## src/rtl/pa_fpu_fmau_sched_pkg.sv

```systemverilog
// pa_fpu_fmau_sched_pkg: shared FPU constants (EU select, fflags width, canonical NaN) and writeback types
package pa_fpu_fmau_sched_pkg;
    localparam int          FFLAGS_W  = 5;
    localparam logic [2:0]  EU_FMAU   = 3'b010;
    localparam logic [31:0] CANON_NAN = 32'h7fc0_0000;
    typedef logic [FFLAGS_W-1:0] fflags_t;
    typedef enum logic [1:0] {RET_NONE, RET_EX1, RET_EX3, RET_EX4} ret_src_t;
    typedef struct packed {
        logic [31:0] data;
        logic [4:0]  rd;
        fflags_t     flags;
    } wb_t;
endpackage

```

## src/rtl/pa_fpu_fmau_sched_if.sv

```systemverilog
// pa_fpu_fmau_sched_if: IDU issue, FMAU control/status, RTU control and writeback bundle.
// master = surrounding core (drives issue/status/control), slave = scheduler (drives ctrl/writeback).
interface pa_fpu_fmau_sched_if;
    logic                               idu_fpu_ex1_vld;
    logic [2:0]                         idu_fpu_ex1_eu_sel;
    logic [4:0]                         idu_fpu_ex1_dst_reg;
    logic                               ctrl_fmau_ex1_sel;
    logic                               ctrl_fmau_ex1_sel_gate;
    logic                               ctrl_xx_ex1_stall;
    logic                               ctrl_xx_ex2_stall;
    logic                               ctrl_xx_ex3_stall;
    logic                               ctrl_xx_ex4_stall;
    logic                               ctrl_xx_ex2_cancel;
    logic                               ctrl_xx_ex1_warm_up;
    logic                               ctrl_xx_ex2_warm_up;
    logic                               ctrl_xx_ex3_warm_up;
    logic                               fmau_fpu_ex1_cmplt;
    logic                               fmau_fpu_ex1_denorm_stall;
    pa_fpu_fmau_sched_pkg::fflags_t     fmau_fpu_ex1_fflags;
    logic [31:0]                        fpu_ex1_special_result;
    logic                               fmau_fpu_ex3_result_vld;
    logic [31:0]                        fmau_fpu_ex3_result;
    pa_fpu_fmau_sched_pkg::fflags_t     fmau_fpu_ex3_fflags;
    logic [31:0]                        fmau_fpu_ex4_result;
    pa_fpu_fmau_sched_pkg::fflags_t     fmau_fpu_ex4_fflags;
    logic                               rtu_xx_ex1_cancel;
    logic                               rtu_fpu_flush;
    logic                               rtu_fpu_wb_ready;
    logic                               cp0_fpu_fflags_clr;
    logic                               fpu_rtu_wb_vld;
    logic [31:0]                        fpu_rtu_wb_data;
    logic [4:0]                         fpu_rtu_wb_reg;
    pa_fpu_fmau_sched_pkg::fflags_t     fpu_rtu_wb_fflags;
    pa_fpu_fmau_sched_pkg::fflags_t     fpu_cp0_fflags_acc;

    modport master (
        output idu_fpu_ex1_vld, idu_fpu_ex1_eu_sel, idu_fpu_ex1_dst_reg,
               fmau_fpu_ex1_cmplt, fmau_fpu_ex1_denorm_stall, fmau_fpu_ex1_fflags, fpu_ex1_special_result,
               fmau_fpu_ex3_result_vld, fmau_fpu_ex3_result, fmau_fpu_ex3_fflags,
               fmau_fpu_ex4_result, fmau_fpu_ex4_fflags,
               rtu_xx_ex1_cancel, rtu_fpu_flush, rtu_fpu_wb_ready, cp0_fpu_fflags_clr,
        input  ctrl_fmau_ex1_sel, ctrl_fmau_ex1_sel_gate,
               ctrl_xx_ex1_stall, ctrl_xx_ex2_stall, ctrl_xx_ex3_stall, ctrl_xx_ex4_stall,
               ctrl_xx_ex2_cancel, ctrl_xx_ex1_warm_up, ctrl_xx_ex2_warm_up, ctrl_xx_ex3_warm_up,
               fpu_rtu_wb_vld, fpu_rtu_wb_data, fpu_rtu_wb_reg, fpu_rtu_wb_fflags, fpu_cp0_fflags_acc
    );

    modport slave (
        input  idu_fpu_ex1_vld, idu_fpu_ex1_eu_sel, idu_fpu_ex1_dst_reg,
               fmau_fpu_ex1_cmplt, fmau_fpu_ex1_denorm_stall, fmau_fpu_ex1_fflags, fpu_ex1_special_result,
               fmau_fpu_ex3_result_vld, fmau_fpu_ex3_result, fmau_fpu_ex3_fflags,
               fmau_fpu_ex4_result, fmau_fpu_ex4_fflags,
               rtu_xx_ex1_cancel, rtu_fpu_flush, rtu_fpu_wb_ready, cp0_fpu_fflags_clr,
        output ctrl_fmau_ex1_sel, ctrl_fmau_ex1_sel_gate,
               ctrl_xx_ex1_stall, ctrl_xx_ex2_stall, ctrl_xx_ex3_stall, ctrl_xx_ex4_stall,
               ctrl_xx_ex2_cancel, ctrl_xx_ex1_warm_up, ctrl_xx_ex2_warm_up, ctrl_xx_ex3_warm_up,
               fpu_rtu_wb_vld, fpu_rtu_wb_data, fpu_rtu_wb_reg, fpu_rtu_wb_fflags, fpu_cp0_fflags_acc
    );
endinterface

```

## src/rtl/pa_fpu_wb_buf.sv

```systemverilog
// pa_fpu_wb_buf: 1-entry valid/ready register slice holding one writeback.
// Ports: clk/rst; i_vld/i_wb push side; i_ready consumer accept; o_vld/o_wb registered output.
module pa_fpu_wb_buf
    import pa_fpu_fmau_sched_pkg::*;
(
    input  logic clk,
    input  logic rst,
    input  logic i_vld,
    input  wb_t  i_wb,
    input  logic i_ready,
    output logic o_vld,
    output wb_t  o_wb
);
    // Payload only changes when a new entry loads, so it is stable while blocked.
    always_ff @(posedge clk or posedge rst) begin
        if (rst) begin
            o_vld <= 1'b0;
            o_wb  <= '0;
        end else if (!o_vld || i_ready) begin
            o_vld <= i_vld;
            if (i_vld) o_wb <= i_wb;
        end
    end
endmodule

```

## src/rtl/pa_fpu_fmau_sched.sv

```systemverilog
// pa_fpu_fmau_sched: FMAU ex1-ex4 pipeline scheduler with in-order retirement into a writeback buffer.
// Ports: forever_cpuclk clock; cpurst async active-high reset; bus (slave) carries issue, FMAU
// status, RTU control and the ctrl/writeback/fflags outputs.
module pa_fpu_fmau_sched
    import pa_fpu_fmau_sched_pkg::*;
(
    input  logic                 forever_cpuclk,
    input  logic                 cpurst,
    pa_fpu_fmau_sched_if.slave   bus
);
    logic       r_rdy;
    logic [4:2] r_vld;
    logic [4:0] r_dst2, r_dst3, r_dst4;
    fflags_t    r_acc;
    logic       w_ex1_vld, w_blocked, w_flush;
    logic       w_ret1, w_ret3, w_ret4;
    logic       w_stall1, w_stall2, w_stall3, w_stall4;
    logic       w_adv1, w_adv2, w_adv3;
    logic       w_wb_vld;
    ret_src_t   w_src;
    wb_t        w_wb, w_wb_q;

    // r_rdy holds issue off during reset and the first cycle after release.
    assign w_flush   = bus.rtu_fpu_flush;
    assign w_ex1_vld = bus.idu_fpu_ex1_vld & (bus.idu_fpu_ex1_eu_sel == EU_FMAU) & !bus.rtu_xx_ex1_cancel & r_rdy;
    assign w_blocked = w_wb_vld & !bus.rtu_fpu_wb_ready;
    assign w_ret1    = w_ex1_vld & bus.fmau_fpu_ex1_cmplt;
    assign w_ret3    = r_vld[3] & bus.fmau_fpu_ex3_result_vld;
    assign w_ret4    = r_vld[4];
    // ex4 always wins the writeback port; ex1 completion waits for all older ops to drain.
    assign w_stall4  = r_vld[4] & w_blocked;
    assign w_stall3  = r_vld[3] & ((w_ret3 & (w_blocked | w_ret4)) | w_stall4);
    assign w_stall2  = r_vld[2] & w_stall3;
    assign w_stall1  = w_ex1_vld & ((w_ret1 & (w_blocked | (|r_vld))) | w_stall2 | bus.fmau_fpu_ex1_denorm_stall);
    assign w_adv1    = w_ex1_vld & !w_stall1 & !w_ret1 & !w_flush;
    assign w_adv2    = r_vld[2] & !w_stall2 & !w_flush;
    assign w_adv3    = r_vld[3] & !w_stall3 & !w_ret3 & !w_flush;

    assign w_src = w_flush ? RET_NONE :
                   (w_ret4 & !w_stall4) ? RET_EX4 :
                   (w_ret3 & !w_stall3) ? RET_EX3 :
                   (w_ret1 & !w_stall1) ? RET_EX1 : RET_NONE;
    assign w_wb  = (w_src == RET_EX4) ? wb_t'{data: bus.fmau_fpu_ex4_result, rd: r_dst4, flags: bus.fmau_fpu_ex4_fflags} :
                   (w_src == RET_EX3) ? wb_t'{data: bus.fmau_fpu_ex3_result, rd: r_dst3, flags: bus.fmau_fpu_ex3_fflags} :
                   wb_t'{data: bus.fpu_ex1_special_result, rd: bus.idu_fpu_ex1_dst_reg, flags: bus.fmau_fpu_ex1_fflags};

    always_ff @(posedge forever_cpuclk or posedge cpurst) begin
        if (cpurst) begin
            r_rdy  <= 1'b0;
            r_vld  <= '0;
            r_dst2 <= '0;
            r_dst3 <= '0;
            r_dst4 <= '0;
            r_acc  <= '0;
        end else begin
            r_rdy    <= 1'b1;
            r_vld[2] <= !w_flush & (w_stall2 | w_adv1);
            r_vld[3] <= !w_flush & (w_stall3 | w_adv2);
            r_vld[4] <= !w_flush & (w_stall4 | w_adv3);
            if (w_adv1) r_dst2 <= bus.idu_fpu_ex1_dst_reg;
            if (w_adv2) r_dst3 <= r_dst2;
            if (w_adv3) r_dst4 <= r_dst3;
            if (w_wb_vld && bus.rtu_fpu_wb_ready) r_acc <= bus.cp0_fpu_fflags_clr ? w_wb_q.flags : (r_acc | w_wb_q.flags);
            else if (bus.cp0_fpu_fflags_clr) r_acc <= '0;
        end
    end

    pa_fpu_wb_buf u_wb_buf (
        .clk     (forever_cpuclk),
        .rst     (cpurst),
        .i_vld   (w_src != RET_NONE),
        .i_wb    (w_wb),
        .i_ready (bus.rtu_fpu_wb_ready),
        .o_vld   (w_wb_vld),
        .o_wb    (w_wb_q)
    );

    assign bus.ctrl_fmau_ex1_sel      = w_ex1_vld;
    assign bus.ctrl_fmau_ex1_sel_gate = bus.idu_fpu_ex1_vld & bus.idu_fpu_ex1_eu_sel[1];
    assign bus.ctrl_xx_ex1_stall      = w_stall1;
    assign bus.ctrl_xx_ex2_stall      = w_stall2;
    assign bus.ctrl_xx_ex3_stall      = w_stall3;
    assign bus.ctrl_xx_ex4_stall      = w_stall4;
    assign bus.ctrl_xx_ex2_cancel     = w_flush & r_vld[2];
    assign bus.ctrl_xx_ex1_warm_up    = w_adv1;
    assign bus.ctrl_xx_ex2_warm_up    = w_adv2;
    assign bus.ctrl_xx_ex3_warm_up    = w_adv3;
    assign bus.fpu_rtu_wb_vld         = w_wb_vld;
    assign bus.fpu_rtu_wb_data        = w_wb_q.data;
    assign bus.fpu_rtu_wb_reg         = w_wb_q.rd;
    assign bus.fpu_rtu_wb_fflags      = w_wb_q.flags;
    assign bus.fpu_cp0_fflags_acc     = r_acc;
endmodule
```

## src/flat_wrapper.sv

```systemverilog
// flat-port wrapper written by rule: the top's interface ports become plain ports
module pa_fpu_fmau_sched_flat import pa_fpu_fmau_sched_pkg::*;
  (forever_cpuclk, cpurst, bus_idu_fpu_ex1_vld, bus_idu_fpu_ex1_eu_sel, bus_idu_fpu_ex1_dst_reg, bus_fmau_fpu_ex1_cmplt, bus_fmau_fpu_ex1_denorm_stall, bus_fmau_fpu_ex1_fflags, bus_fpu_ex1_special_result, bus_fmau_fpu_ex3_result_vld, bus_fmau_fpu_ex3_result, bus_fmau_fpu_ex3_fflags, bus_fmau_fpu_ex4_result, bus_fmau_fpu_ex4_fflags, bus_rtu_xx_ex1_cancel, bus_rtu_fpu_flush, bus_rtu_fpu_wb_ready, bus_cp0_fpu_fflags_clr, bus_ctrl_fmau_ex1_sel, bus_ctrl_fmau_ex1_sel_gate, bus_ctrl_xx_ex1_stall, bus_ctrl_xx_ex2_stall, bus_ctrl_xx_ex3_stall, bus_ctrl_xx_ex4_stall, bus_ctrl_xx_ex2_cancel, bus_ctrl_xx_ex1_warm_up, bus_ctrl_xx_ex2_warm_up, bus_ctrl_xx_ex3_warm_up, bus_fpu_rtu_wb_vld, bus_fpu_rtu_wb_data, bus_fpu_rtu_wb_reg, bus_fpu_rtu_wb_fflags, bus_fpu_cp0_fflags_acc);
  pa_fpu_fmau_sched_if bus_i ();
  input  logic forever_cpuclk;
  input  logic cpurst;
  input wire logic [$bits(bus_i.idu_fpu_ex1_vld)-1:0] bus_idu_fpu_ex1_vld;
  input wire logic [$bits(bus_i.idu_fpu_ex1_eu_sel)-1:0] bus_idu_fpu_ex1_eu_sel;
  input wire logic [$bits(bus_i.idu_fpu_ex1_dst_reg)-1:0] bus_idu_fpu_ex1_dst_reg;
  input wire logic [$bits(bus_i.fmau_fpu_ex1_cmplt)-1:0] bus_fmau_fpu_ex1_cmplt;
  input wire logic [$bits(bus_i.fmau_fpu_ex1_denorm_stall)-1:0] bus_fmau_fpu_ex1_denorm_stall;
  input wire logic [$bits(bus_i.fmau_fpu_ex1_fflags)-1:0] bus_fmau_fpu_ex1_fflags;
  input wire logic [$bits(bus_i.fpu_ex1_special_result)-1:0] bus_fpu_ex1_special_result;
  input wire logic [$bits(bus_i.fmau_fpu_ex3_result_vld)-1:0] bus_fmau_fpu_ex3_result_vld;
  input wire logic [$bits(bus_i.fmau_fpu_ex3_result)-1:0] bus_fmau_fpu_ex3_result;
  input wire logic [$bits(bus_i.fmau_fpu_ex3_fflags)-1:0] bus_fmau_fpu_ex3_fflags;
  input wire logic [$bits(bus_i.fmau_fpu_ex4_result)-1:0] bus_fmau_fpu_ex4_result;
  input wire logic [$bits(bus_i.fmau_fpu_ex4_fflags)-1:0] bus_fmau_fpu_ex4_fflags;
  input wire logic [$bits(bus_i.rtu_xx_ex1_cancel)-1:0] bus_rtu_xx_ex1_cancel;
  input wire logic [$bits(bus_i.rtu_fpu_flush)-1:0] bus_rtu_fpu_flush;
  input wire logic [$bits(bus_i.rtu_fpu_wb_ready)-1:0] bus_rtu_fpu_wb_ready;
  input wire logic [$bits(bus_i.cp0_fpu_fflags_clr)-1:0] bus_cp0_fpu_fflags_clr;
  output wire logic [$bits(bus_i.ctrl_fmau_ex1_sel)-1:0] bus_ctrl_fmau_ex1_sel;
  output wire logic [$bits(bus_i.ctrl_fmau_ex1_sel_gate)-1:0] bus_ctrl_fmau_ex1_sel_gate;
  output wire logic [$bits(bus_i.ctrl_xx_ex1_stall)-1:0] bus_ctrl_xx_ex1_stall;
  output wire logic [$bits(bus_i.ctrl_xx_ex2_stall)-1:0] bus_ctrl_xx_ex2_stall;
  output wire logic [$bits(bus_i.ctrl_xx_ex3_stall)-1:0] bus_ctrl_xx_ex3_stall;
  output wire logic [$bits(bus_i.ctrl_xx_ex4_stall)-1:0] bus_ctrl_xx_ex4_stall;
  output wire logic [$bits(bus_i.ctrl_xx_ex2_cancel)-1:0] bus_ctrl_xx_ex2_cancel;
  output wire logic [$bits(bus_i.ctrl_xx_ex1_warm_up)-1:0] bus_ctrl_xx_ex1_warm_up;
  output wire logic [$bits(bus_i.ctrl_xx_ex2_warm_up)-1:0] bus_ctrl_xx_ex2_warm_up;
  output wire logic [$bits(bus_i.ctrl_xx_ex3_warm_up)-1:0] bus_ctrl_xx_ex3_warm_up;
  output wire logic [$bits(bus_i.fpu_rtu_wb_vld)-1:0] bus_fpu_rtu_wb_vld;
  output wire logic [$bits(bus_i.fpu_rtu_wb_data)-1:0] bus_fpu_rtu_wb_data;
  output wire logic [$bits(bus_i.fpu_rtu_wb_reg)-1:0] bus_fpu_rtu_wb_reg;
  output wire logic [$bits(bus_i.fpu_rtu_wb_fflags)-1:0] bus_fpu_rtu_wb_fflags;
  output wire logic [$bits(bus_i.fpu_cp0_fflags_acc)-1:0] bus_fpu_cp0_fflags_acc;
  assign bus_i.idu_fpu_ex1_vld = bus_idu_fpu_ex1_vld;
  assign bus_i.idu_fpu_ex1_eu_sel = bus_idu_fpu_ex1_eu_sel;
  assign bus_i.idu_fpu_ex1_dst_reg = bus_idu_fpu_ex1_dst_reg;
  assign bus_i.fmau_fpu_ex1_cmplt = bus_fmau_fpu_ex1_cmplt;
  assign bus_i.fmau_fpu_ex1_denorm_stall = bus_fmau_fpu_ex1_denorm_stall;
  assign bus_i.fmau_fpu_ex1_fflags = bus_fmau_fpu_ex1_fflags;
  assign bus_i.fpu_ex1_special_result = bus_fpu_ex1_special_result;
  assign bus_i.fmau_fpu_ex3_result_vld = bus_fmau_fpu_ex3_result_vld;
  assign bus_i.fmau_fpu_ex3_result = bus_fmau_fpu_ex3_result;
  assign bus_i.fmau_fpu_ex3_fflags = bus_fmau_fpu_ex3_fflags;
  assign bus_i.fmau_fpu_ex4_result = bus_fmau_fpu_ex4_result;
  assign bus_i.fmau_fpu_ex4_fflags = bus_fmau_fpu_ex4_fflags;
  assign bus_i.rtu_xx_ex1_cancel = bus_rtu_xx_ex1_cancel;
  assign bus_i.rtu_fpu_flush = bus_rtu_fpu_flush;
  assign bus_i.rtu_fpu_wb_ready = bus_rtu_fpu_wb_ready;
  assign bus_i.cp0_fpu_fflags_clr = bus_cp0_fpu_fflags_clr;
  assign bus_ctrl_fmau_ex1_sel = bus_i.ctrl_fmau_ex1_sel;
  assign bus_ctrl_fmau_ex1_sel_gate = bus_i.ctrl_fmau_ex1_sel_gate;
  assign bus_ctrl_xx_ex1_stall = bus_i.ctrl_xx_ex1_stall;
  assign bus_ctrl_xx_ex2_stall = bus_i.ctrl_xx_ex2_stall;
  assign bus_ctrl_xx_ex3_stall = bus_i.ctrl_xx_ex3_stall;
  assign bus_ctrl_xx_ex4_stall = bus_i.ctrl_xx_ex4_stall;
  assign bus_ctrl_xx_ex2_cancel = bus_i.ctrl_xx_ex2_cancel;
  assign bus_ctrl_xx_ex1_warm_up = bus_i.ctrl_xx_ex1_warm_up;
  assign bus_ctrl_xx_ex2_warm_up = bus_i.ctrl_xx_ex2_warm_up;
  assign bus_ctrl_xx_ex3_warm_up = bus_i.ctrl_xx_ex3_warm_up;
  assign bus_fpu_rtu_wb_vld = bus_i.fpu_rtu_wb_vld;
  assign bus_fpu_rtu_wb_data = bus_i.fpu_rtu_wb_data;
  assign bus_fpu_rtu_wb_reg = bus_i.fpu_rtu_wb_reg;
  assign bus_fpu_rtu_wb_fflags = bus_i.fpu_rtu_wb_fflags;
  assign bus_fpu_cp0_fflags_acc = bus_i.fpu_cp0_fflags_acc;
  pa_fpu_fmau_sched u_core (.forever_cpuclk(forever_cpuclk), .cpurst(cpurst), .bus(bus_i));
endmodule
```

## config.mk

```make
export PLATFORM = asap7
export DESIGN_NAME = pa_fpu_fmau_sched_flat
export DESIGN_NICKNAME = d
export VERILOG_FILES = /design/src/rtl/pa_fpu_fmau_sched_pkg.sv /design/src/rtl/pa_fpu_fmau_sched_if.sv /design/src/rtl/pa_fpu_wb_buf.sv /design/src/rtl/pa_fpu_fmau_sched.sv /design/src/flat_wrapper.sv
export SDC_FILE = /design/constraint.sdc
export NUM_CORES = 1
export LEC_CHECK = 0
export ABC_CLOCK_PERIOD_IN_PS = 520
export BUFFER_PORTS_ARGS = -buffer_cell BUFx2_ASAP7_75t_R
export CORE_ASPECT_RATIO = 0.6
export CORE_MARGIN = 1.5
export CORE_UTILIZATION = 35
export CORNER = BC
export DETAILED_ROUTE_END_ITERATION = 16
export PLACE_DENSITY = 0.7
export SLEW_MARGIN = 20
export SYNTH_ARGS = -nofsm -noshare
export SYNTH_HDL_FRONTEND = slang
export SYNTH_SLANG_ARGS = --single-unit
export TNS_END_PERCENT = 20
```

## constraint.sdc

```tcl
# times in ps, capacitances in fF
create_clock -name forever_cpuclk -period 520 [get_ports forever_cpuclk]
set_clock_uncertainty 15 [all_clocks]
set_input_delay 52 -clock forever_cpuclk [delete_from_list [all_inputs] [get_ports forever_cpuclk]]
set_output_delay 52 -clock forever_cpuclk [all_outputs]
set_load 5 [all_outputs]
```

==> impl_metrics.tcl, run 1 <==
set metrics [dict create \
    holdBufCountCts 1 \
    dieHeight_um 13.0 \
    worst_path_max_delay_cell "AO21x1_ASAP7_75t_R" \
    seq_area_frac_synth 0.432 \
    path_max_fanout 42 \
    ctsResizeCount 0 \
    syn-instance-count 406 \
    netlist_top_cells_area "DFFASRHQNx1_ASAP7_75t_R 43%, AO221x1_ASAP7_75t_R 9.2%, AO22x2_ASAP7_75t_R 8.7%" \
    routed_wire_length_per_instance_um 2.52 \
    m3_length_um 701 \
    timing_worst_setup_path_type "reg2reg" \
    grt_pass1_wl_um 2680 \
    ctsHtreeMaxLevel 3 \
    synthDominantAreaCellType "DFFASRHQNx1_ASAP7_75t_R" \
    dieArea_um2 257 \
    crit_path_cell_trace "AND3x1 -> AND4x1 -> AO21x1 -> AO221x1 -> AO22x2" \
    core_area_um2 162 \
    drt-vias-per-instance 7.32 \
    irDropWorstVdd_mv 2.44 \
    yosysWarnings 1 \
    report.power.total_uw 384 \
    drt_wl_total_um 1820 \
    boundaryPins 187 \
    firstDrtPassIters 4 \
    wire_length_on_m4_um 299 \
    drc 0 \
    largest_net_degree_at_the_start_of_global_routing 68 \
    yosysUniqueCellTypes 30 \
    fraction_of_the_cycle_the_final_worst_path_needs 0.653 \
    final_max_slew_viol_count 0 \
    grt-ovfl-total 0 \
    globalRouteTotalUtil 0.0835 \
    finalWorstPathRequiredPeriod_ps 339 \
    chipWidth_um 19.7 \
    grt_setup_unrepaired "false" \
    timing.critical_path.slowest_cell_delay_ps 97 \
    drive_above_1_share 0.478 \
    final.setup.tns_ps 0 \
    cts_tree "built" \
    root_buffer_master "BUFx4_ASAP7_75t_R" \
    synth.top_cell.area_share 0.432 \
    tritoncts.num_buffers 9 \
    finalHoldViolCount 0 \
    cap_violations 0 \
    drt_first_iter_violations 100 \
    vias_in_the_first_global_route 4824 \
    final_replace_weighted_congestion 0.548 \
    postSynthRegisterBits 67 \
    detailed_place_hpwl_um 1320 \
    cp_num_buf_inv 0 \
    syn_avg_cell_area_um2 0.145 \
    transition_time_at_the_pin_with_the_least_slew_margin_ps 227 \
    drt-m2-wl_um 735 \
    buffer_ports.inserted 186 \
    synthToLayoutAreaGrowth_pct 31.5 \
    slew_headroom 0.289 \
    std_cell_rows 36 \
    worst_ep_arrival_time_ps 357 \
    setup_violations 0 \
    static-leakage-power_uw 0.0423 \
    hp-class "in2reg" \
    nets 775 \
    synthesis.area_um2 58.8 \
    antenna_cells_inserted 0 \
    timing.critical_path.required_ps 537 \
    cts.sinks 67 \
    fmax_mhz 2950 \
    clk_pin_slew_ps 20 \
    endpoint_kind "register" \
    via_count 5294 \
    effective_utilization_at_floorplan 0.362 \
    cellPowerDensity_mw_per_mm2 4970 \
    synth-async-reset-ratio 1.00 \
    clkLatencyLatePin_ps 47 \
    outcome "finished clean" \
    worstSetupStartpointType "register" \
    dominantRegCellSynth "DFFASRHQNx1_ASAP7_75t_R" \
    max-clock-path-buffers 2 \
    cts_post_setup_buffers_inserted 0 \
    cpLargestDelayFamily "compound AO/OA/AOI/OAI gates" \
    detail-route-antenna-nets 0 \
]
## final cells by class
cell class                      instances  area (um^2)
Sequential cell                        67         25.4
Inverter                               69         3.05
Timing Repair Buffer                  193         14.6
Multi-Input combinational cell        238         27.5
Tie cell                               68         2.97
Tap cell                               72         2.10
Clock buffer                           11         1.27
Fill cell                             868         84.9
Clock inverter                          5        0.423
## per-layer routing
metal  vias up  part of all wire  global-route usage
M1        1842                 -                   -
M7           -                 0                   0
M5           2             0.048              0.0226
M6           0                 0                   0
M2        2859              0.40               0.207
M4          91              0.16              0.0482
M3         500              0.38               0.136
## cells in the mapped netlist (2+ instances only)
cell                     instances
AOI21x1_ASAP7_75t_R             17
OR4x1_ASAP7_75t_R                3
BUFx3_ASAP7_75t_R                4
AO22x2_ASAP7_75t_R              35
AO21x1_ASAP7_75t_R              39
DFFASRHQNx1_ASAP7_75t_R         67
INVx1_ASAP7_75t_R               68
AOI211x1_ASAP7_75t_R             5
BUFx6f_ASAP7_75t_R               6
OAI22x1_ASAP7_75t_R              5
OA21x2_ASAP7_75t_R               9
NAND2x1_ASAP7_75t_R              9
NOR2x2_ASAP7_75t_R               2
NOR2x1_ASAP7_75t_R               3
AND2x2_ASAP7_75t_R              51
AO221x1_ASAP7_75t_R             37
OR3x1_ASAP7_75t_R                3
BUFx2_ASAP7_75t_R               20
AND3x1_ASAP7_75t_R               7
AO22x1_ASAP7_75t_R               2
AOI221x1_ASAP7_75t_R             5
## kinds of logic after synthesis
logic type / count (synthesis) / synth area share
fa+ha+maj: 1 / 0.00223
compound gates: 155 / 0.339
flops: 67 / 0.432
other cells: 1 / 0.000744
buf+inv: 100 / 0.0992
simple gates: 82 / 0.127
## final timing paths
| check | start | endpoint | slack [ps] | cells past startpoint |
|---|---|---|---|---|
| min | bus_idu_fpu_ex1_dst_reg[2] | u_core.r_dst2[2]$_DFFE_PP0P_ | 3 | 2 |
| min reg2reg | u_core.u_wb_buf.o_wb[4]$_DFFE_PP0P_ | u_core.bus.fpu_cp0_fflags_acc[4]$_DFFE_PP0P_ | 23 | 1 |
| max | u_core.r_vld[2]$_DFF_PP0_ | u_core.u_wb_buf.o_wb[38]$_DFFE_PP0P_ | 181 | 5 |
| max in group asynchronous | cpurst | u_core.u_wb_buf.o_wb[25]$_DFFE_PP0P_ | 398 | 6 |
| max reg2reg | u_core.r_vld[2]$_DFF_PP0_ | u_core.u_wb_buf.o_wb[38]$_DFFE_PP0P_ | 181 | 5 |
| min in group asynchronous | cpurst | u_core.r_dst2[1]$_DFFE_PP0P_ | 11 | 4 |
## stage by stage
| stage | std cells | utilization | setup slack (ps) | cell area (um^2) | hold WS (ps) |
|---|---|---|---|---|---|
| 2_1_floorplan | 473 | - | 275 | 61.7 | 22.4 |
| 3_3_place_gp | 702 | 0.461 | 196 | 74.8 | 23.5 |
| 3_5_place_dp | 702 | 0.461 | 191 | 74.8 | 23.3 |
| 4_1_cts | 719 | 0.472 | 196 | 76.5 | 2.56 |
| 5_1_grt | 723 | 0.477 | 173 | 77.3 | 1.58 |
| 6_report | 723 | 0.477 | 181 | 77.3 | 2.96 |
## registers in the layout, summed over array words and instances (netlist names)
name / cells
u_core.u_wb_buf.o_wb: 42
u_core.bus.fpu_cp0_fflags_acc: 5
u_core.r_dst2: 5
u_core.r_dst3: 5
u_core.r_dst4: 5
u_core.r_vld: 3
u_core.r_rdy: 1
u_core.u_wb_buf.o_vld: 1
## power breakdown
| part | leakage [uW] | switching [uW] | internal (uW) |
|---|---|---|---|
| sequential | 0.00743 | 4.32 | 147 |
| combinational | 0.0336 | 46.6 | 43.8 |
| clock | 0.00130 | 78.1 | 64.6 |
| total | 0.0423 | 129 | 255 |
## cells in the final DEF (no fill, tap or decap), types with 2 or more instances in the layout
cell type and n:
AND2x2_ASAP7_75t_R 51, AND3x1_ASAP7_75t_R 7, AO21x1_ASAP7_75t_R 39, AO221x1_ASAP7_75t_R 37, AO22x1_ASAP7_75t_R 2, AO22x2_ASAP7_75t_R 35, AOI211x1_ASAP7_75t_R 5, AOI21x1_ASAP7_75t_R 17
AOI221x1_ASAP7_75t_R 5, BUFx16f_ASAP7_75t_R 2, BUFx2_ASAP7_75t_R 189, BUFx3_ASAP7_75t_R 2, BUFx4_ASAP7_75t_R 9, BUFx8_ASAP7_75t_R 2, DFFASRHQNx1_ASAP7_75t_R 67, INVx1_ASAP7_75t_R 67
INVx2_ASAP7_75t_R 2, INVx3_ASAP7_75t_R 3, INVx5_ASAP7_75t_R 2, NAND2x1_ASAP7_75t_R 9, NOR2x1_ASAP7_75t_R 3, NOR2x2_ASAP7_75t_R 2, OA21x2_ASAP7_75t_R 9, OAI22x1_ASAP7_75t_R 5
OR3x1_ASAP7_75t_R 3, OR4x1_ASAP7_75t_R 3, TIEHIx1_ASAP7_75t_R 68
Power figures use the tool's default switching activity.
==> inputs of run 2 (changes only) <==
- ABC_AREA: default -> 1
- ABC_CLOCK_PERIOD_IN_PS: 520 -> 350
- PLACE_DENSITY: 0.7 -> 0.69
- clock period: 520 -> 350 ps (I/O delays scaled with it)
==> run 2 against run 1 <==
Net effect:
- cell area rose by 21%
- die area rose by 9.4%
- synthesized area rose by 12%
- combinational power rose by 110%
- critical path depth rose by 1
- via count rose by 9.0%
==> impl_metrics.tcl, run 2 <==
set metrics [dict create \
    ctsHtreeMaxLevel 3 \
    postSynthRegisterBits 67 \
    synth.top_cell.area_share 0.387 \
    mostFrequentLayoutCell "BUFx2_ASAP7_75t_R" \
    antenna_cells_inserted 0 \
    boundaryPins 187 \
    chipWidth_um 20.7 \
    cts.sinks 67 \
    max-clock-path-buffers 2 \
    syn-instance-count 490 \
    cts_tree "built" \
    final_max_slew_viol_count 0 \
    regMostFlops "u_core.u_wb_buf.o_wb" \
    postLayoutCellArea_um2 93.3 \
    timing_worst_setup_path_type "reg2out" \
    drive_above_1_share 0.464 \
    finalWorstPathRequiredPeriod_ps 295 \
    cts_post_setup_buffers_inserted 0 \
    grt_setup_unrepaired "false" \
    endpoint_kind "output port" \
    syn_avg_cell_area_um2 0.134 \
    drc 0 \
    r2r_worst_path_depth 11 \
    slew_headroom 0.560 \
    irDropWorstVdd_mv 2.21 \
    post-synth-top-count-cell "OAI21x1_ASAP7_75t_R" \
    hold-path-endpoint "u_core.r_vld[3]$_DFF_PP0_" \
    hold_path.startpoint "bus_rtu_fpu_flush" \
    root_buffer_master "BUFx4_ASAP7_75t_R" \
    fmax_mhz 3390 \
    routed_wire_length_per_instance_um 1.93 \
    largest_register_ffs 42 \
    synthTopCellsByCount "151 x OAI21x1_ASAP7_75t_R, 70 x INVx1_ASAP7_75t_R, 67 x DFFASRHQNx1_ASAP7_75t_R" \
    seq_area_frac_synth 0.387 \
    effective_utilization_at_floorplan 0.362 \
    netlist_top_cells_area "DFFASRHQNx1_ASAP7_75t_R 39%, OAI21x1_ASAP7_75t_R 27%, NAND2x1_ASAP7_75t_R 6.7%" \
    firstDrtPassIters 2 \
    largest_net_degree_at_the_start_of_global_routing 76 \
    grt_pass1_wl_um 2800 \
    nets 986 \
    drt_wl_total_um 1810 \
    synthToLayoutAreaGrowth_pct 42.1 \
    cap_violations 0 \
    hold_depth 3 \
    dieArea_um2 281 \
    critical_path.reg2reg.endpoint "u_core.u_wb_buf.o_wb[32]$_DFFE_PP0P_" \
    synthesis.area_um2 65.6 \
    hp-class "in2reg" \
    path_max_fanout 11 \
    globalRouteTotalUtil 0.0778 \
    tritoncts.num_buffers 9 \
    finalHoldViolCount 0 \
    cellPowerDensity_mw_per_mm2 6850 \
    worstSetupStartpointType "register" \
    clk_pin_slew_ps 19 \
    ctsResizeCount 0 \
    vias_in_the_first_global_route 5385 \
    drt-vias-per-instance 6.15 \
    detail-route-antenna-nets 0 \
    most-common-layout-cells "311 x BUFx2_ASAP7_75t_R, 151 x OAI21x1_ASAP7_75t_R, 69 x INVx1_ASAP7_75t_R" \
    final.setup.tns_ps 0 \
    grt-ovfl-total 0 \
    dieHeight_um 13.6 \
    final_replace_weighted_congestion 0.568 \
    yosysWarnings 1 \
    core_area_um2 181 \
    detailed_place_hpwl_um 1360 \
    via_count 5771 \
    dominantRegCellSynth "DFFASRHQNx1_ASAP7_75t_R" \
    placedInstanceArea_um2 82.1 \
    fraction_of_the_cycle_the_final_worst_path_needs 0.843 \
    std_cell_rows 38 \
    setup_violations 0 \
    transition_time_at_the_pin_with_the_least_slew_margin_ps 141 \
    rrSetupSlack_ps 57 \
    timing.critical_path.required_ps 300 \
    hold_slack_ps 3.00 \
    buffer_ports.inserted 186 \
    clkLatencyLatePin_ps 47 \
    static-leakage-power_uw 0.0512 \
    worst_ep_arrival_time_ps 245 \
    r2r_start "u_core.u_wb_buf.o_vld$_DFFE_PP0P_" \
    drt_first_iter_violations 71 \
    synthDominantAreaCellType "DFFASRHQNx1_ASAP7_75t_R" \
    outcome "finished clean" \
    yosysUniqueCellTypes 25 \
    final.fill_count 987 \
    synth-async-reset-ratio 1.00 \
]
run 2: worst max-delay path, stage by stage, from the launching register on:
cell and delay, ps:
DFFASRHQNx1_ASAP7_75t_R 51, NOR2x1_ASAP7_75t_R 19, AOI21x1_ASAP7_75t_R 17, NOR2x2_ASAP7_75t_R 14
OR4x1_ASAP7_75t_R 52, INVx1_ASAP7_75t_R 19, BUFx2_ASAP7_75t_R 23
run 2: report_power, final:
group | leakage, uW | total (uW) | switching [uW] | internal (uW)
registers | 0.00703 | 213 | 6.41 | 206
clock network | 0.00153 | 232 | 122 | 111
logic | 0.0426 | 194 | 102 | 92.4
run 2: per-layer routing:
metal,GRT usage,wire length (um),vias to the layer above
M1,-,-,2245
M4,0.0459,282,85
M7,0,0,-
M3,0.123,679,405
M5,0.0240,97,0
M6,0,0,0
M2,0.192,754,3036
run 2: worst max path at each step:
| stage | start | end | slack, ps | cells past startpoint |
|---|---|---|---|---|
| 2_1_floorplan | u_core.u_wb_buf.o_vld$_DFFE_PP0P_ | u_core.u_wb_buf.o_wb[34]$_DFFE_PP0P_ | 100 | 11 |
| 3_3_place_gp | bus_rtu_fpu_wb_ready | u_core.u_wb_buf.o_wb[5]$_DFFE_PP0P_ | 77 | 11 |
| 3_5_place_dp | bus_rtu_fpu_wb_ready | u_core.u_wb_buf.o_wb[5]$_DFFE_PP0P_ | 73 | 11 |
| 4_1_cts | u_core.u_wb_buf.o_vld$_DFFE_PP0P_ | bus_ctrl_xx_ex3_warm_up | 52 | 6 |
| 5_1_grt | u_core.u_wb_buf.o_vld$_DFFE_PP0P_ | u_core.u_wb_buf.o_wb[33]$_DFFE_PP0P_ | 41 | 11 |
| 6_report | u_core.u_wb_buf.o_vld$_DFFE_PP0P_ | bus_ctrl_xx_ex3_warm_up | 55 | 6 |
run 2: layout make-up:
type	count	area, um^2	share of cell area
clock inverters	5	0.700	0.00750
tie cells	68	2.97	0.0319
clock buffers	11	1.39	0.0149
inverters	72	3.21	0.0344
well taps	76	2.22	0.0238
multi-input cells	318	33.4	0.358
repair buffers	321	24.0	0.257
flip-flops and latches	67	25.4	0.272
run 2: logic make-up (layout without fill, tap and decap cells):
kind of cell,after synthesis,after routing,synth area share
buffers and inverters,104,409,0.105
flip-flops,67,67,0.387
AND/OR/NAND/NOR,125,125,0.171
AO/OA/AOI/OAI,193,193,0.336
other,1,68,0.000667
run 2: what timing repair did:
item | CTS | global route
endpoints found under the hold margin | 67 | 0
endpoints found under the setup margin | 0 | 0
hold buffers | 125 | 0
run 2: per-stage QoR:
| step | util | instances | setup WS, ps | total power [uW] |
|---|---|---|---|---|
| global placement | 0.453 | 797 | 77.4 | 379 |
| finish | 0.515 | 938 | 55.1 | 639 |
| CTS | 0.515 | 938 | 52.4 | 644 |
| detailed placement | 0.453 | 797 | 72.6 | 380 |
| global route | 0.515 | 938 | 41.1 | 662 |
| floorplan | - | 557 | 99.9 | 314 |
==> inputs of run 3 (changes only) <==
- ABC_CLOCK_PERIOD_IN_PS: 350 -> 260
- PLACE_DENSITY: 0.69 -> 0.71
- clock period: 350 -> 260 ps (I/O delays scaled with it)
==> run 3 against run 2 <==
Net effect:
- the run now ends with negative hold slack, negative setup slack unresolved
- power is 44% higher
- core utilization increased by 7.8 points
- first-iteration DRC count increased by 8.5%
- critical endpoint is now u_core.u_wb_buf.o_wb[11]$_DFFE_PP0P_
- largest power group unchanged
==> impl_metrics.tcl, run 3 (synthesis gave the netlist of run 2 again) <==
set metrics [dict create \
    largest_net_degree_at_the_start_of_global_routing 51 \
    endpoint_kind "register" \
    setup_violations 10 \
    path_max_fanout 25 \
    boundaryPins 187 \
    most-common-layout-cells "416 x BUFx2_ASAP7_75t_R, 151 x OAI21x1_ASAP7_75t_R, 68 x INVx1_ASAP7_75t_R, 68 x TIEHIx1_ASAP7_75t_R, 67 x DFFASRHQNx1_ASAP7_75t_R" \
    dieHeight_um 13.6 \
    mostFrequentLayoutCell "BUFx2_ASAP7_75t_R" \
    synthToLayoutAreaGrowth_pct 63.6 \
    antenna_cells_inserted 0 \
    slew_headroom 0.582 \
    timing.critical_path.required_ps 279 \
    worst_ep_arrival_time_ps 282 \
    clkLatencyLatePin_ps 47 \
    std_cell_rows 38 \
    worstSetupStartpointType "register" \
    use_m2 0.200 \
    final_replace_weighted_congestion 0.579 \
    fmax_mhz 3790 \
    fraction_of_the_cycle_the_final_worst_path_needs 1.01 \
    detailed_place_hpwl_um 1400 \
    cap_violations 0 \
    static-leakage-power_uw 0.0657 \
    root_buffer_master "BUFx4_ASAP7_75t_R" \
    detail-route-antenna-nets 0 \
    violations "negative hold slack, negative setup slack" \
    hold_slack_ps -0.0408 \
    regMostFlops "u_core.u_wb_buf.o_wb" \
    nets 1136 \
    dieArea_um2 281 \
    final_max_slew_viol_count 0 \
    clk_pin_slew_ps 20 \
    grt_setup_unrepaired "true" \
    buffer_ports.inserted 186 \
    drc 0 \
    via_count 6705 \
    final.setup.tns_ps -13.9 \
    hp-class "in2reg" \
    timing_worst_setup_path_type "reg2reg" \
    grt-ovfl-total 0 \
    finalWorstPathRequiredPeriod_ps 264 \
    drive_above_1_share 0.545 \
    globalRoutem4Util 0.0437 \
    busiest_layer "M2" \
    vias_in_the_first_global_route 5838 \
    drt-vias-per-instance 6.16 \
    final.fill_count 872 \
    drt_wl_total_um 2180 \
    grt_pass1_wl_um 3010 \
    cts_tree "built" \
    chipWidth_um 20.7 \
    max-clock-path-buffers 2 \
    outcome "finished, violations left" \
    core_area_um2 181 \
    transition_time_at_the_pin_with_the_least_slew_margin_ps 134 \
    report.power.total_uw 922 \
    firstDrtPassIters 4 \
    irDropWorstVdd_mv 2.72 \
    largest_register_ffs 42 \
    share_of_the_core_filled_with_cells 0.593 \
    cts.sinks 67 \
    ctsHtreeMaxLevel 3 \
    routed_wire_length_per_instance_um 2.00 \
    globalRouteTotalUtil 0.0832 \
    tritoncts.num_buffers 9 \
    drt_first_iter_violations 77 \
    cellPowerDensity_mw_per_mm2 8590 \
    effective_utilization_at_floorplan 0.362 \
    fin_ws_ps -3.65 \
    finalHoldViolCount 1 \
    grt.m3_usage 0.143 \
]
## run 3: critical path, cell delays in order (launching register included)
cell and delay (ps):
DFFASRHQNx1_ASAP7_75t_R 50, NOR2x1_ASAP7_75t_R 17, AOI21x1_ASAP7_75t_R 16, NOR2x2_ASAP7_75t_R 10
AOI21x1_ASAP7_75t_R 12, NAND2x1_ASAP7_75t_R 11, OAI21x1_ASAP7_75t_R 22, BUFx24_ASAP7_75t_R 26
OAI21x1_ASAP7_75t_R 11, AND2x2_ASAP7_75t_R 17, BUFx2_ASAP7_75t_R 13, OAI21x1_ASAP7_75t_R 8
## run 3: metrics by stage
| step | setup slack [ps] | instances | area [um^2] | hold WS, ps |
|---|---|---|---|---|
| after global routing | -8.47 | 1088 | 107 | -0.639 |
| after detailed placement | 12.3 | 812 | 84.3 | 26.8 |
| after global placement | 15.5 | 812 | 84.3 | 26.7 |
| after CTS | 0.491 | 999 | 98.8 | -14.8 |
| after floorplan | 9.91 | 557 | 68.6 | 13.9 |
| final | -3.65 | 1088 | 107 | -0.0408 |
## run 3: cell type report
class | count | area [um^2] | area share
Clock buffer | 13 | 1.74 | 0.0162
Clock inverter | 3 | 0.306 | 0.00285
Inverter | 72 | 3.22 | 0.0300
Multi-Input combinational cell | 318 | 33.6 | 0.313
Sequential cell | 67 | 25.4 | 0.237
Tap cell | 76 | 2.22 | 0.0206
Tie cell | 68 | 2.97 | 0.0277
Timing Repair Buffer | 471 | 37.9 | 0.353
## run 3: timing repair
item                                   CTS  global route
pin swaps                                1            17
cloned                                   0             5
setup endpoints to repair                3            33
resized for setup                        1            24
endpoints found under the hold margin   85            28
setup buffers                            2            19
hold buffers                           169            67
## run 3: final timing paths
check | startpoint | slack [ps] | endpoint | cells past startpoint
worst max-delay path | u_core.u_wb_buf.o_vld$_DFFE_PP0P_ | -4 | u_core.u_wb_buf.o_wb[11]$_DFFE_PP0P_ | 11
worst min-delay path | bus_fmau_fpu_ex3_result[29] | -0.04 | u_core.u_wb_buf.o_wb[39]$_DFFE_PP0P_ | 5
worst max register to register | u_core.u_wb_buf.o_vld$_DFFE_PP0P_ | -4 | u_core.u_wb_buf.o_wb[11]$_DFFE_PP0P_ | 11
worst min register to register | u_core.bus.fpu_cp0_fflags_acc[2]$_DFFE_PP0P_ | 32 | u_core.bus.fpu_cp0_fflags_acc[2]$_DFFE_PP0P_ | 2
max in group asynchronous | cpurst | 142 | u_core.u_wb_buf.o_wb[1]$_DFFE_PP0P_ | 5
min in group asynchronous | cpurst | 4 | u_core.u_wb_buf.o_wb[19]$_DFFE_PP0P_ | 4
## run 3: metal layers
metal,wire [um],vias up
M5,94,0
M4,323,93
M6,0,0
M1,-,2545
M2,792,3556
M3,971,511
M7,0,-
## run 3: power breakdown
group	internal [uW]	total, uW	leakage [uW]	switching (uW)
clock network	178	334	0.00169	156
registers	278	287	0.00703	8.92
logic	152	302	0.0570	150
